--- src/rtl/redmule_arb_pkg.sv ---
// Shared types and helpers for the RedMulE TCDM arbiter.
package redmule_arb_pkg;

  localparam int unsigned DefNReq = 2;
  localparam int unsigned DefAw   = 32;
  localparam int unsigned DefDw   = 32;

  // A single requester still needs one ID bit so that FIFO entries are never zero-width.
  function automatic int unsigned id_width(input int unsigned n_req);
    return (n_req > 1) ? $clog2(n_req) : 1;
  endfunction

  localparam int unsigned DefIdW = id_width(DefNReq);

  typedef struct packed {
    logic [DefAw-1:0]   add;
    logic               wen;
    logic [DefDw/8-1:0] be;
    logic [DefDw-1:0]   data;
  } tcdm_req_t;

  typedef struct packed {
    logic [DefDw-1:0] r_data;
    logic             r_valid;
  } tcdm_rsp_t;

endpackage

--- src/rtl/redmule_arb_id_fifo.sv ---
// In-order FIFO of requester IDs for transactions outstanding on the memory port.
module redmule_arb_id_fifo #(
  parameter int unsigned DEPTH = 4,
  parameter int unsigned WIDTH = 1
) (
  input  logic             clk_i,
  input  logic             rst_i,
  input  logic             push_i,
  input  logic [WIDTH-1:0] data_i,
  input  logic             pop_i,
  output logic             full_o,
  output logic             empty_o,
  output logic [WIDTH-1:0] head_o
);

  localparam int unsigned PtrW = $clog2(DEPTH);
  localparam logic [PtrW:0] FullCnt = DEPTH[PtrW:0];

  logic [WIDTH-1:0] mem_q [DEPTH];
  logic [PtrW-1:0]  wr_ptr_q, rd_ptr_q;
  logic [PtrW:0]    cnt_q;
  logic             push_ok, pop_ok;

  assign full_o  = (cnt_q == FullCnt);
  assign empty_o = (cnt_q == '0);
  assign head_o  = mem_q[rd_ptr_q];
  assign push_ok = push_i & ~full_o;
  assign pop_ok  = pop_i & ~empty_o;

  always_ff @(posedge clk_i) begin
    if (rst_i) begin
      wr_ptr_q <= '0;
      rd_ptr_q <= '0;
      cnt_q    <= '0;
    end else begin
      if (push_ok) wr_ptr_q <= wr_ptr_q + PtrW'(1);
      if (pop_ok)  rd_ptr_q <= rd_ptr_q + PtrW'(1);
      case ({push_ok, pop_ok})
        2'b10:   cnt_q <= cnt_q + (PtrW+1)'(1);
        2'b01:   cnt_q <= cnt_q - (PtrW+1)'(1);
        default: cnt_q <= cnt_q;
      endcase
    end
  end

  always_ff @(posedge clk_i) begin
    if (push_ok) mem_q[wr_ptr_q] <= data_i;
  end

endmodule

--- src/rtl/redmule_tcdm_arbiter.sv ---
// Round-robin arbiter sharing one TCDM port among N_REQ requesters with in-order response routing.
// Optional per-requester grant/stall counters: define REDMULE_TCDM_ARB_PERF_EN.
module redmule_tcdm_arbiter
  import redmule_arb_pkg::*;
#(
  parameter int unsigned N_REQ     = 2,
  parameter int unsigned AW        = 32,
  parameter int unsigned DW        = 32,
  parameter int unsigned MAX_OUTST = 4
) (
  input  logic [N_REQ-1:0]        req_i,
  output logic [N_REQ-1:0]        gnt_o,
  input  logic [N_REQ*AW-1:0]     add_i,
  input  logic [N_REQ-1:0]        wen_i,
  input  logic [N_REQ*DW/8-1:0]   be_i,
  input  logic [N_REQ*DW-1:0]     data_i,
  output logic [DW-1:0]           r_data_o,
  output logic [N_REQ-1:0]        r_valid_o,
  output logic                    mst_req_o,
  input  logic                    mst_gnt_i,
  output logic [AW-1:0]           mst_add_o,
  output logic                    mst_wen_o,
  output logic [DW/8-1:0]         mst_be_o,
  output logic [DW-1:0]           mst_data_o,
  input  logic [DW-1:0]           mst_r_data_i,
  input  logic                    mst_r_valid_i,
  input  logic                    clk_i,
  input  logic                    rst_i,
  output logic                    err_o
`ifdef REDMULE_TCDM_ARB_PERF_EN
  ,
  output logic [N_REQ*32-1:0]     perf_gnt_o,
  output logic [N_REQ*32-1:0]     perf_stall_o
`endif
);

  localparam int unsigned IdW = id_width(N_REQ);
  localparam int unsigned BeW = DW / 8;

  logic [IdW-1:0] rr_ptr_q, sel, head;
  logic           any_req, full, empty, handshake, pop, err_q;
  int unsigned    best;

  // Pick the requester with the smallest round-robin distance from rr_ptr.
  always_comb begin
    sel     = '0;
    any_req = 1'b0;
    best    = N_REQ;
    for (int unsigned i = 0; i < N_REQ; i++) begin
      if (req_i[i] && (((i + N_REQ - 32'(rr_ptr_q)) % N_REQ) < best)) begin
        best    = (i + N_REQ - 32'(rr_ptr_q)) % N_REQ;
        sel     = IdW'(i);
        any_req = 1'b1;
      end
    end
  end

  assign mst_req_o = any_req & ~full & ~rst_i;
  assign handshake = mst_req_o & mst_gnt_i;
  assign gnt_o     = handshake ? (N_REQ'(1) << sel) : '0;

  always_comb begin
    mst_add_o  = '0;
    mst_wen_o  = 1'b0;
    mst_be_o   = '0;
    mst_data_o = '0;
    if (mst_req_o) begin
      mst_add_o  = add_i[32'(sel)*AW +: AW];
      mst_wen_o  = wen_i[sel];
      mst_be_o   = be_i[32'(sel)*BeW +: BeW];
      mst_data_o = data_i[32'(sel)*DW +: DW];
    end
  end

  assign pop       = mst_r_valid_i & ~empty & ~rst_i;
  assign r_valid_o = pop ? (N_REQ'(1) << head) : '0;
  assign r_data_o  = mst_r_data_i;
  assign err_o     = err_q;

  always_ff @(posedge clk_i) begin
    if (rst_i) begin
      rr_ptr_q <= '0;
      err_q    <= 1'b0;
    end else begin
      if (handshake) rr_ptr_q <= (32'(sel) == N_REQ - 1) ? '0 : sel + IdW'(1);
      if (mst_r_valid_i && empty) err_q <= 1'b1;
    end
  end

  redmule_arb_id_fifo #(
    .DEPTH (MAX_OUTST),
    .WIDTH (IdW)
  ) u_id_fifo (
    .clk_i   (clk_i),
    .rst_i   (rst_i),
    .push_i  (handshake),
    .data_i  (sel),
    .pop_i   (pop),
    .full_o  (full),
    .empty_o (empty),
    .head_o  (head)
  );

`ifdef REDMULE_TCDM_ARB_PERF_EN
  logic [31:0] perf_gnt_q   [N_REQ];
  logic [31:0] perf_stall_q [N_REQ];

  // Both counters saturate rather than wrap.
  always_ff @(posedge clk_i) begin
    for (int unsigned i = 0; i < N_REQ; i++) begin
      if (rst_i) begin
        perf_gnt_q[i]   <= '0;
        perf_stall_q[i] <= '0;
      end else begin
        if (gnt_o[i] && perf_gnt_q[i] != '1) perf_gnt_q[i] <= perf_gnt_q[i] + 32'd1;
        if (req_i[i] && !gnt_o[i] && perf_stall_q[i] != '1) begin
          perf_stall_q[i] <= perf_stall_q[i] + 32'd1;
        end
      end
    end
  end

  always_comb begin
    perf_gnt_o   = '0;
    perf_stall_o = '0;
    for (int unsigned i = 0; i < N_REQ; i++) begin
      perf_gnt_o[i*32 +: 32]   = perf_gnt_q[i];
      perf_stall_o[i*32 +: 32] = perf_stall_q[i];
    end
  end
`endif

endmodule

--- config.mk ---
export PLATFORM = asap7
export DESIGN_NAME = redmule_tcdm_arbiter
export DESIGN_NICKNAME = d
export VERILOG_FILES = /design/src/rtl/redmule_arb_pkg.sv /design/src/rtl/redmule_arb_id_fifo.sv /design/src/rtl/redmule_tcdm_arbiter.sv
export SDC_FILE = /design/constraint.sdc
export NUM_CORES = 1
export LEC_CHECK = 0
export BUFFER_PORTS_ARGS = -buffer_cell BUFx2_ASAP7_75t_R
export CORE_UTILIZATION = 38
export CORNER = TC
export CTS_BUF_LIST = BUFx8_ASAP7_75t_R
export DETAILED_ROUTE_END_ITERATION = 16
export GPL_ROUTABILITY_DRIVEN = 0
export PLACE_DENSITY = 0.8
export REMOVE_ABC_BUFFERS = 1
export SLEW_MARGIN = 20
export SYNTH_ARGS = -nofsm -noshare
export SYNTH_HDL_FRONTEND = slang
export SYNTH_SLANG_ARGS = --single-unit
--- constraint.sdc ---
# times in ps, capacitances in fF
create_clock -name clk_i -period 265 [get_ports clk_i]
set_input_delay 26.5 -clock clk_i [delete_from_list [all_inputs] [get_ports clk_i]]
set_output_delay 26.5 -clock clk_i [all_outputs]
set_load 2 [all_outputs]
--- asap7_excerpts/config.mk ---
# Some lines of asap7/config.mk
# The design's config.mk overrides what is set with ?=.
export DONT_USE_CELLS          = *x1p*_ASAP7* *xp*_ASAP7*
export DONT_USE_CELLS          += SDF* ICG*
export PLACE_DENSITY ?= 0.60
export MIN_ROUTING_LAYER       ?= M2
export MIN_CLK_ROUTING_LAYER   ?= M4
export MAX_ROUTING_LAYER       ?= M7
--- asap7_excerpts/tech.lef ---
# Some lines of asap7/lef/asap7_tech_1x_201209.lef
LAYER M1
  TYPE ROUTING ;
  DIRECTION VERTICAL ;
  PITCH 0.036 ;
  WIDTH 0.018 ;
END M1
LAYER M2
  TYPE ROUTING ;
  DIRECTION HORIZONTAL ;
  WIDTH 0.018 ;
  PITCH 0.045 0.036 ;
END M2
LAYER M3
  TYPE ROUTING ;
  DIRECTION VERTICAL ;
  PITCH 0.036 ;
  WIDTH 0.018 ;
END M3
LAYER M4
  TYPE ROUTING ;
  DIRECTION HORIZONTAL ;
  PITCH 0.048 ;
  WIDTH 0.024 ;
END M4
LAYER M5
  TYPE ROUTING ;
  DIRECTION VERTICAL ;
  PITCH 0.048 ;
  WIDTH 0.024 ;
END M5
LAYER M6
  TYPE ROUTING ;
  DIRECTION HORIZONTAL ;
  PITCH 0.064 ;
  WIDTH 0.032 ;
END M6
LAYER M7
  TYPE ROUTING ;
  DIRECTION VERTICAL ;
  PITCH 0.064 ;
  WIDTH 0.032 ;
  TYPE ROUTING ;
  DIRECTION VERTICAL ;
END M7
# Some lines of asap7/lef/asap7sc7p5t_28_R_1x_220121a.lef
SITE asap7sc7p5t
  CLASS CORE ;
  SIZE 0.054 BY 0.270 ;
END asap7sc7p5t
--- asap7_excerpts/setRC.tcl ---
# Some lines of asap7/setRC.tcl
# Resistance in kohm and capacitance in fF, per um of wire. Final timing uses extracted values instead.
set_layer_rc -layer M2 -resistance 4.62311E-02 -capacitance 1.84542E-01
set_layer_rc -layer M3 -resistance 3.63251E-02 -capacitance 1.53955E-01
set_layer_rc -layer M4 -resistance 2.03083E-02 -capacitance 1.89434E-01
set_layer_rc -layer M5 -resistance 1.93005E-02 -capacitance 1.71593E-01
set_layer_rc -layer M6 -resistance 1.18619E-02 -capacitance 1.76146E-01
set_layer_rc -layer M7 -resistance 1.25311E-02 -capacitance 1.47030E-01
set_wire_rc -signal -resistance 3.23151E-02 -capacitance 1.73323E-01
set_wire_rc -clock -resistance 5.13971E-02 -capacitance 1.44549E-01
--- asap7_excerpts/cells.lib ---
/* Parts of the Liberty data used for synthesis and timing (excerpt, values as in the source). It
   holds, for a selection of cell families, the type with the most total area after synthesis. It
   also covers part of the worst setup path after synthesis. Delay tables are given for some arcs of
   that path, cut to the rows and columns near its slews and loads. Units and nominal conditions,
   the same in each file, are given once. Other cells, attributes and tables are omitted. */
/* asap7/lib/NLDM/asap7sc7p5t_AO_RVT_TT_nldm_211120.lib.gz */
library (asap7sc7p5t_AO_RVT_TT_nldm_211120) {
  delay_model : table_lookup;
  capacitive_load_unit (1,ff);
  leakage_power_unit : "1pW";
  time_unit : "1ps";
  voltage_unit : "1V";
  nom_temperature : 25;
  nom_voltage : 0.7;
  operating_conditions (PVT_0P7V_25C) {
    process : 1;
    temperature : 25;
    voltage : 0.7;
  }
  cell (AO21x1_ASAP7_75t_R) {
    area : 0.08748;
    leakage_power () {
      value : 121.333;
    }
    pin (Y) {
      direction : output;
      function : "(A1 * A2) + (B)";
      max_capacitance : 46.08;
    }
    pin (A1) {
      direction : input;
      capacitance : 0.556025;
    }
    pin (A2) {
      direction : input;
      capacitance : 0.57002;
    }
    pin (B) {
      direction : input;
      capacitance : 0.570737;
    }
  }
}
/* asap7/lib/NLDM/asap7sc7p5t_INVBUF_RVT_TT_nldm_220122.lib.gz */
library (asap7sc7p5t_INVBUF_RVT_TT_nldm_211120) {
  lu_table_template (delay_template_7x7_x1) {
    variable_1 : input_net_transition;
    variable_2 : total_output_net_capacitance;
  }
  cell (BUFx2_ASAP7_75t_R) {
    area : 0.0729;
    leakage_power () {
      value : 136.426;
    }
    pin (Y) {
      direction : output;
      function : "A";
      max_capacitance : 92.16;
    }
    pin (A) {
      direction : input;
      capacitance : 0.534279;
    }
  }
  cell (BUFx6f_ASAP7_75t_R) {
    area : 0.1458;
    pin (Y) {
      direction : output;
      function : "A";
      max_capacitance : 184.32;
      timing () {
        related_pin : "A";
        timing_sense : positive_unate;
        timing_type : combinational;
        cell_rise (delay_template_7x7_x1) {
          index_1 ("10, 20, 40");
          index_2 ("2.88, 5.76, 11.52, 23.04");
          values ( \
            "16.4199, 18.8364, 23.095, 31.0416", \
            "19.7255, 22.1322, 26.3731, 34.3126", \
            "24.7103, 27.1907, 31.4782, 39.4574" \
          );
        }
      }
    }
    pin (A) {
      direction : input;
      capacitance : 1.20287;
    }
  }
}
/* asap7/lib/NLDM/asap7sc7p5t_OA_RVT_TT_nldm_211120.lib.gz */
library (asap7sc7p5t_OA_RVT_TT_nldm_211120) {
  lu_table_template (delay_template_7x7_x1) {
    variable_1 : input_net_transition;
    variable_2 : total_output_net_capacitance;
  }
  cell (OA21x2_ASAP7_75t_R) {
    area : 0.10206;
    pin (Y) {
      direction : output;
      function : "(A1 * B) + (A2 * B)";
      max_capacitance : 92.16;
      timing () {
        related_pin : "A1";
        timing_sense : positive_unate;
        timing_type : combinational;
        cell_rise (delay_template_7x7_x1) {
          index_1 ("5, 10");
          index_2 ("1.44, 2.88, 5.76");
          values ( \
            "21.0349, 24.7127, 31.0961", \
            "22.5516, 26.2269, 32.6024" \
          );
        }
      }
      timing () {
        related_pin : "A2";
        timing_sense : positive_unate;
        timing_type : combinational;
        cell_rise (delay_template_7x7_x1) {
          index_1 ("20, 40, 80");
          index_2 ("1.44, 2.88");
          values ( \
            "25.0815, 28.7889", \
            "30.4579, 34.2161", \
            "37.5219, 41.3087" \
          );
        }
      }
    }
    pin (A1) {
      direction : input;
      capacitance : 0.554684;
    }
    pin (A2) {
      direction : input;
      capacitance : 0.584891;
    }
    pin (B) {
      direction : input;
      capacitance : 0.572654;
    }
  }
}
/* asap7/lib/NLDM/asap7sc7p5t_SEQ_RVT_TT_nldm_220123.lib */
library (asap7sc7p5t_SEQ_RVT_TT_nldm_220123) {
  lu_table_template (delay_template_7x7) {
    variable_1 : input_net_transition;
    variable_2 : total_output_net_capacitance;
  }
  cell (DFFHQNx1_ASAP7_75t_R) {
    area : 0.2916;
    leakage_power () {
      value : 229.737;
    }
    pin (QN) {
      direction : output;
      function : "IQN";
      max_capacitance : 46.08;
      timing () {
        related_pin : "CLK";
        timing_sense : non_unate;
        timing_type : rising_edge;
        cell_rise (delay_template_7x7) {
          index_1 ("5, 10");
          index_2 ("0.72, 1.44, 2.88");
          values ( \
            "46.8856, 51.7585, 59.6949", \
            "48.6113, 53.4897, 61.4278" \
          );
        }
      }
    }
    pin (CLK) {
      direction : input;
      capacitance : 0.474736;
    }
    pin (D) {
      direction : input;
      capacitance : 0.558822;
    }
    ff (IQN,IQNN) {
      clocked_on : "CLK";
      next_state : "!D";
    }
  }
}
/* asap7/lib/NLDM/asap7sc7p5t_SIMPLE_RVT_TT_nldm_211120.lib.gz */
library (asap7sc7p5t_SIMPLE_RVT_TT_nldm_211120) {
  lu_table_template (delay_template_7x7_x1) {
    variable_1 : input_net_transition;
    variable_2 : total_output_net_capacitance;
  }
  cell (AND2x2_ASAP7_75t_R) {
    area : 0.08748;
    leakage_power () {
      value : 149.786;
    }
    pin (Y) {
      direction : output;
      function : "(A * B)";
      max_capacitance : 92.16;
    }
    pin (A) {
      direction : input;
      capacitance : 0.483326;
    }
    pin (B) {
      direction : input;
      capacitance : 0.526322;
    }
  }
  cell (AND3x1_ASAP7_75t_R) {
    area : 0.08748;
    pin (Y) {
      direction : output;
      function : "(A * B * C)";
      max_capacitance : 46.08;
      timing () {
        related_pin : "B";
        timing_sense : positive_unate;
        timing_type : combinational;
        cell_rise (delay_template_7x7_x1) {
          index_1 ("10, 20");
          index_2 ("0.72, 1.44, 2.88");
          values ( \
            "24.1001, 27.8392, 34.2918", \
            "26.3619, 30.0796, 36.5231" \
          );
        }
      }
    }
    pin (A) {
      direction : input;
      capacitance : 0.589755;
    }
    pin (B) {
      direction : input;
      capacitance : 0.553015;
    }
    pin (C) {
      direction : input;
      capacitance : 0.55229;
    }
  }
  cell (AND4x1_ASAP7_75t_R) {
    area : 0.10206;
    pin (Y) {
      direction : output;
      function : "(A * B * C * D)";
      max_capacitance : 46.08;
      timing () {
        related_pin : "D";
        timing_sense : positive_unate;
        timing_type : combinational;
        cell_rise (delay_template_7x7_x1) {
          index_1 ("5, 10, 20, 40");
          index_2 ("0.72, 1.44, 2.88");
          values ( \
            "29.5886, 33.749, 40.7354", \
            "30.4969, 34.6569, 41.6379", \
            "32.0554, 36.2086, 43.1849", \
            "34.6562, 38.8643, 45.865" \
          );
        }
      }
    }
    pin (A) {
      direction : input;
      capacitance : 0.59462;
    }
    pin (B) {
      direction : input;
      capacitance : 0.552521;
    }
    pin (C) {
      direction : input;
      capacitance : 0.549304;
    }
    pin (D) {
      direction : input;
      capacitance : 0.567779;
    }
  }
  cell (NOR2x1_ASAP7_75t_R) {
    area : 0.08748;
    leakage_power () {
      value : 82.0628;
    }
    pin (Y) {
      direction : output;
      function : "(!A * !B)";
      max_capacitance : 46.08;
    }
    pin (A) {
      direction : input;
      capacitance : 1.00136;
    }
    pin (B) {
      direction : input;
      capacitance : 1.01718;
    }
  }
  cell (OR3x1_ASAP7_75t_R) {
    area : 0.08748;
    pin (Y) {
      direction : output;
      function : "(A) + (B) + (C)";
      max_capacitance : 46.08;
      timing () {
        related_pin : "C";
        timing_sense : positive_unate;
        timing_type : combinational;
        cell_rise (delay_template_7x7_x1) {
          index_1 ("5, 10, 20, 40");
          index_2 ("0.72, 1.44");
          values ( \
            "14.2553, 17.3658", \
            "16.0139, 19.159", \
            "19.1532, 22.2542", \
            "23.645, 26.787" \
          );
        }
      }
    }
    pin (A) {
      direction : input;
      capacitance : 0.591509;
    }
    pin (B) {
      direction : input;
      capacitance : 0.553062;
    }
    pin (C) {
      direction : input;
      capacitance : 0.553348;
    }
  }
}
* Word level (Yosys, flattened, before mapping) *
Memories as Yosys holds them, arrays and structs flattened. A register that Yosys moved wholly into a read port is not among the register bits.
Index checks and enable logic that the tools add are counted.

storage, ports and cells
  bits in writable memories = 4
  bits in latches = 0
  memories = 1
  register bits = 9
  memory bits (read-only) = 0
  output and inout port bits = 107

operators by class
  shifts and indexed selects = 5
  $mul = 0
  reduce and logical (&&, ||, !) cells = 5
  equality and inequality tests = 3
  magnitude comparators = 3
  divide/modulo/power cells = 0
  bitwise gates (word level) = 10
  add/subtract/negate cells = 7
  mux-type cells = 18

memories
  memory           words  bits a word  rd ports  clocked after Yosys merged registers in  write ports  RTL line                   RTL
  u_id_fifo.mem_q  4      1            1         1                                        1            redmule_arb_id_fifo.sv:19  logic [WIDTH-1:0] mem_q [DEPTH];

operators with widths
  kind                 count
  $shiftx 64x7->32     2
  $mux 32              2
  $lt 1x32->1          1
  $mux 2               5
  $mux 1               9
  $shiftx 8x4->4       1
  $and 1x1->1          7
  $pmux 3 s2           1
  $add 2x1->2 const B  2
  $lt 1x2->1 const B   2
  $mux 4               1
  $shl 1x1->2 const A  2
  $add 3x1->3 const B  1
  $eq 3x3->1 const B   1
  $logic_and 1x1->1    3
  $logic_not 3->1      1
  $not 1->1            3
  $sub 3x1->3 const B  1
  $eq 2x1->1 const B   1
  $eq 2x2->1 const B   1
  $reduce_bool 2->1    1
  $sub 1x1->1 const A  2
  $add 1x1->1 const B  1

* Depth between registers and ports, before layout *
  word-level depth = 13
  gate-level depth with buffers = 8
  depth with buffers taken out = 5

* Modules after synthesis *
A second synthesis with hierarchy kept.

unflattened totals
  cell total of the unflattened synthesis = 377
  area total of the unflattened synthesis = 38.025 um^2

modules (own cells, without submodules)
  module                instances  cells an instance  area an instance (um^2)
  redmule_tcdm_arbiter  1          301                28.402
  redmule_arb_id_fifo   1          76                 9.623

* Worst setup path before layout *
OpenSTA, ideal clock, no wires.

  path type = flip-flop to flip-flop
  from = register u_id_fifo.cnt_q[1]
  to = register u_id_fifo.cnt_q[1]
  path slack = 27.7 ps
  required time = 247.5 ps
  library setup time = 17.5 ps
  data arrival time = 219.8 ps
  buffers on the path = 2
  period minus slack after synthesis = 237.3 ps
  stages on the path, launching flop included = 8
  path through = DFFHQNx1 -> BUFx6f -> AND3x1 -> OR3x1 -> BUFx6f -> AND4x1 -> OA21x2 -> OA21x2

on the way
  longest elaborated chain between the ends = 8

ends and longest elaborated chain
  element                                                 RTL line                                               RTL
  from (decl)                                             redmule_arb_id_fifo.sv:21                              logic [PtrW:0] cnt_q;
  from (signal assigned)                                  redmule_arb_id_fifo.sv:39                              2'b10: cnt_q <= cnt_q + (PtrW+1)'(1);
  from (signal assigned)                                  redmule_arb_id_fifo.sv:40                              2'b01: cnt_q <= cnt_q - (PtrW+1)'(1);
  from (signal assigned)                                  redmule_arb_id_fifo.sv:41                              default: cnt_q <= cnt_q;
  $eq 3x3->1                                              redmule_arb_id_fifo.sv:24                              assign full_o = (cnt_q == FullCnt);
  $not 1->1                                               redmule_arb_id_fifo.sv:27, redmule_tcdm_arbiter.sv:58
  $and 1x1->1 (2 in series)                               redmule_tcdm_arbiter.sv:58                             assign mst_req_o = any_req & ~full & ~rst_i;
  $and 1x1->1                                             redmule_tcdm_arbiter.sv:59                             assign handshake = mst_req_o & mst_gnt_i;
  $and 1x1->1                                             redmule_arb_id_fifo.sv:27                              assign push_ok = push_i & ~full_o;
  $eq 2x1->1 / $eq 2x2->1 (equally long branches)         redmule_arb_id_fifo.sv:38                              case ({push_ok, pop_ok})
  $pmux 3 s2 / $reduce_bool 2->1 (equally long branches)  --

Several ways; a longest one is shown, not always the timed one.
A chain may end at the register's enable or synchronous reset.

* Worst setup path in the final report *
  from = register rr_ptr_q
  to = output port mst_add_o[3]

on the way
  longest elaborated chain between the ends = 10

ends and longest elaborated chain
  element                                              RTL line                    RTL
  from (decl)                                          redmule_tcdm_arbiter.sv:40  logic [IdW-1:0] rr_ptr_q, sel, head;
  from (signal assigned)                               redmule_tcdm_arbiter.sv:85  if (handshake) rr_ptr_q <= (32'(sel) == N_REQ - 1) ? '0 : sel + IdW'(1);
  branches (longest 9 deep; another with $lt 1x32->1)  --
  $mux 32 *                                            redmule_tcdm_arbiter.sv:67  if (mst_req_o) begin
  to (decl)                                            redmule_tcdm_arbiter.sv:21  output logic [AW-1:0] mst_add_o,

Every way passes the cells marked *.

* Cells and area after synthesis, for the excerpt's cell types *
instances and area
  cell              count  area of all instances (um^2)
  AND2x2            144    12.597
  AO21x1            75     6.561
  DFFHQNx1          15     4.374
  BUFx2             55     4.010
  NOR2x1            8      0.700
  BUFx6f            4      0.583
  AND3x1            6      0.525
  AND4x1            5      0.510
  OR3x1             3      0.262
  OA21x2            2      0.204
  other types (14)  36     3.441
  all cells         353    33.767

* Cell delays on the worst setup path before layout *
OpenSTA, ideal clock, no wires.

start of the path
  path type = flip-flop to flip-flop
  clock arrival at the launching flip-flop = 0.0 ps

arc by arc
  cell      arc        edges         slew at the input (ps)  fanout  load (fF)  arc delay (ps)  output arrival (ps)
  DFFHQNx1  CLK -> QN  rise -> rise  0.0                     1       1.20       48.4            48.4
  BUFx6f    A -> Y     rise -> rise  22.5                    6       5.00       22.1            70.5
  AND3x1    B -> Y     rise -> rise  11.9                    2       1.11       26.6            97.1
  OR3x1     C -> Y     rise -> rise  16.9                    1       1.20       20.3            117.4
  BUFx6f    A -> Y     rise -> rise  14.0                    9       7.55       21.5            138.9
  AND4x1    D -> Y     rise -> rise  15.4                    2       1.76       37.1            175.9
  OA21x2    A2 -> Y    rise -> rise  24.0                    1       0.55       23.8            199.8
  OA21x2    A1 -> Y    rise -> rise  9.1                     1       0.56       20.0            219.8

at the end point
  data arrival time = 219.8 ps
  required time = 247.5 ps
  path slack = 27.7 ps

==> impl_metrics.csv <==
group,metric,value,unit
clock_tree,hold_buffers,0,
worst_setup_path,critPathMaxFanout,8,
pwr,p_total,0.401,mW
sta,slew-limit-headroom,0.851,
route,drc_errors,0,
worst_hold_path,holdCritPathClass,"primary input to flop",
global_routing,grt_first_pass_wirelength,1940,um
sta,setup_repair_after_global_routing_missed_its_margin,"yes",
yosys,synth.top_cells.by_count,"144 x AND2x2_ASAP7_75t_R, 75 x AO21x1_ASAP7_75t_R, 55 x BUFx2_ASAP7_75t_R",
place,dpl-instance-area,48.1,um^2
floorplanning,top_level_ports,283,
worst_setup_path,endpoint_required_time_on_the_critical_path,239,ps
final_layout,postLayoutCellArea,56.6,um^2
route,wire_per_inst,2.32,um
yosys,synth.area.top_cells,"AND2x2_ASAP7_75t_R 37%, AO21x1_ASAP7_75t_R 19%, DFFHQNx1_ASAP7_75t_R 13%, BUFx2_ASAP7_75t_R 12%, NOR2x1_ASAP7_75t_R 2.1%",
worst_setup_path,regToRegSetupSlack,-10,ps
floorplanning,die_width,11.4,um
floorplanning,die_area,131,um^2
route,antenna_left,0,
job,timing.max_cap.violations,0,
sta,final.setup.worst_slack,-25.3,ps
worst_setup_path,critical_path.slowest_cell,"DFFHQNx1_ASAP7_75t_R",
sta,timing.final.crit_share,1.10,
pwr,power.switching_fraction,0.313,
yosys,yosysWarningCount,1,
worst_setup_path,arrival_time_of_the_worst_setup_path,264,ps
final_layout,final_nets,730,
floorplanning,initial_core_util,0.391,
final_layout,final_layout_size_suffix_gt1_frac,0.759,
sta,setup_viol,76,
run_status,failing_checks,"setup timing",
worst_hold_path,worst_hold_path.endpoint,"rr_ptr_q",
clock_tree,clock_pin_slew_reported_for_the_worst_setup_and_hold_paths_after_clock_tree_synthesis,14,ps
pwr,power_density,7080,nW/um^2
final_layout,multi_input_comb_area,25.3,um^2
floorplanning,floorplan.die.height,11.4,um
yosys,avgSynthCellArea,0.0957,um^2
pwr,leakage,65.1,nW
yosys,ys_seq_area_frac,0.130,
sta,finalMaxSlewViolations,0,
yosys,synth_area,33.8,um^2
sta,fin_worst_hold_slack,3.06,ps
pwr,seqPwrFrac,0.217,
sta,skew,1.51,ps
yosys,synth.largest_area_cell,"AND2x2_ASAP7_75t_R",
final_layout,nFillCells,446,
clock_tree,clkSinkCount,15,
floorplanning,fp-row-count,34,
worst_setup_path,path_class,"flop to output pin",
route,drt-pass1-iter-count,3,
yosys,yosys.area.top_type_share,0.373,
global_routing,grt_max_degree,49,
worst_setup_path,r2r_cells,8,
pwr,p_comb_frac,0.626,
clock_tree,clk_latency,44,ps
place,post-dp-hpwl,1060,um
run_status,run_status,"finished, violations left",
sta,fmax,3450,MHz
pwr,irDropWorstVdd,3.44,mV
route,routed_via_density,6.30,
route,drt-total-wl,1440,um
yosys,ys_dominant_reg_cell,"DFFHQNx1_ASAP7_75t_R",
sta,final_hold_viol_count,0,
final_layout,sequential_cell_area,4.37,um^2
yosys,yosys_register_bits,15,
clock_tree,cts_tree,"built",
global_routing,globalRouteTotalUtil,0.117,
sta,worstMarginPinSlew,47.6,ps
worst_hold_path,min_delay_path_depth,2,
clock_tree,cts.root.buffer_cell,"BUFx8_ASAP7_75t_R",
worst_setup_path,reg2reg_from,"u_id_fifo.cnt_q[0]",
place,io_buffers,218,
yosys,syn_inst,353,
worst_setup_path,cp_cell_sequence,"AOI21x1 -> BUFx3 -> BUFx6f -> AND2x2 -> AO21x1 -> AND2x4 -> BUFx2",
pwr,power_frac_clock,0.158,
route,detailroute.via_count,3912,
route,drc_marker_count_from_the_first_detailed_route_iteration,111,
worst_setup_path,cp-start-kind,"flop",
yosys,post-synth-top-count-cell,"AND2x2_ASAP7_75t_R",
yosys,async_reset_ff_frac,0,
final_layout,areaGrowthSynthToFinish,67.7,%
yosys,yosysUniqueCellTypes,24,
pwr,switching_power,0.125,mW
pwr,internal-power,0.276,mW
clock_tree,tritoncts_buffer_count,3,
place,post-place-ws,11.7,ps
worst_setup_path,cp_slowest_stage_delay,57,ps
sta,fin_setup_tns,-1344,ps
worst_setup_path,regToRegEndpoint,"u_id_fifo.cnt_q[1]",
sta,finalWorstPathRequiredPeriod,290,ps
worst_hold_path,hp-start,"rst_i",
floorplanning,coreArea,86.3,um^2
global_routing,overflow,0,
final_layout,antenna_cells,0,
clock_tree,cts.path.max_buffers,2,
global_routing,number_of_global_route_vias_before_repair,3938,
clock_tree,htree_levels,1,
worst_setup_path,endpoint_kind,"output pin",
==> layout make-up <==
cell class,instances,area share
Clock buffer,3,0.00927
Clock inverter,1,0.000772
Inverter,13,0.0103
Multi-Input combinational cell,266,0.447
Sequential cell,15,0.0772
Tap cell,68,0.0350
Timing Repair Buffer,255,0.421
==> placed cells by master, fill, tap and decap left out, types with 6 or more instances in the layout <==
master,netlist,final
AO21x1_ASAP7_75t_R,75,74
AND2x4_ASAP7_75t_R,0,17
DFFHQNx1_ASAP7_75t_R,15,15
BUFx3_ASAP7_75t_R,1,46
AND3x1_ASAP7_75t_R,6,6
BUFx6f_ASAP7_75t_R,4,48
INVx1_ASAP7_75t_R,12,13
AND2x2_ASAP7_75t_R,144,127
NOR2x1_ASAP7_75t_R,8,7
BUFx2_ASAP7_75t_R,55,153
==> worst max-delay path, delay by kind of cell, from the launching register on <==
kind / cells / cell delay (ps)
compound gates: 2 / 44
buf+inv: 3 / 74
flops: 1 / 57
simple gates: 2 / 42
==> routing by layer <==
| layer | up-vias | track usage | wire length (um) |
|---|---|---|---|
| M1 | 1497 | - | - |
| M2 | 1835 | 0.170 | 383 |
| M3 | 372 | 0.192 | 556 |
| M4 | 172 | 0.124 | 292 |
| M5 | 26 | 0.0709 | 146 |
| M6 | 10 | 0.0482 | 54 |
| M7 | - | 0.00435 | 5 |
==> repair_timing <==
action                     CTS  global route
setup endpoints to repair   74            74
gates resized for setup     74            88
cloned                       5            10
pin swaps                    3             5
setup buffers                9             5
==> power by group through the flow <==
| stage | combinational, mW | sequential (mW) | clock [mW] |
|---|---|---|---|
| 5_1_grt | 0.260 | 0.0873 | 0.0662 |
| 2_1_floorplan | 0.123 | 0.0886 | 0 |
| 3_5_place_dp | 0.197 | 0.0889 | 0 |
| 4_1_cts | 0.221 | 0.0870 | 0.0629 |
| 6_report | 0.251 | 0.0869 | 0.0632 |
| 3_3_place_gp | 0.195 | 0.0888 | 0 |
==> metrics by stage <==
step           instances   util
2_1_floorplan        293      -
3_3_place_gp         588  0.557
3_5_place_dp         588  0.557
4_1_cts              606  0.605
5_1_grt              621  0.657
6_report             621  0.657
==> worst max path at each step <==
stage | start | to | slack, ps
3_5_place_dp | u_id_fifo.cnt_q[0] | mst_add_o[3] | 12
6_report | rr_ptr_q | mst_add_o[3] | -25
2_1_floorplan | rr_ptr_q | mst_add_o[0] | -78
3_3_place_gp | u_id_fifo.cnt_q[0] | gnt_o[0] | 15
5_1_grt | rr_ptr_q | mst_add_o[3] | -32
4_1_cts | rr_ptr_q | mst_add_o[3] | -20
==> cell families after synthesis <==
| family | count (synthesis) | synth area share |
|---|---|---|
| buffers and inverters | 73 | 0.156 |
| AO/OA/AOI/OAI | 86 | 0.234 |
| XOR/XNOR | 5 | 0.0246 |
| flip-flops | 15 | 0.130 |
| AND/OR/NAND/NOR | 174 | 0.456 |
Power figures use the tool's default switching activity.
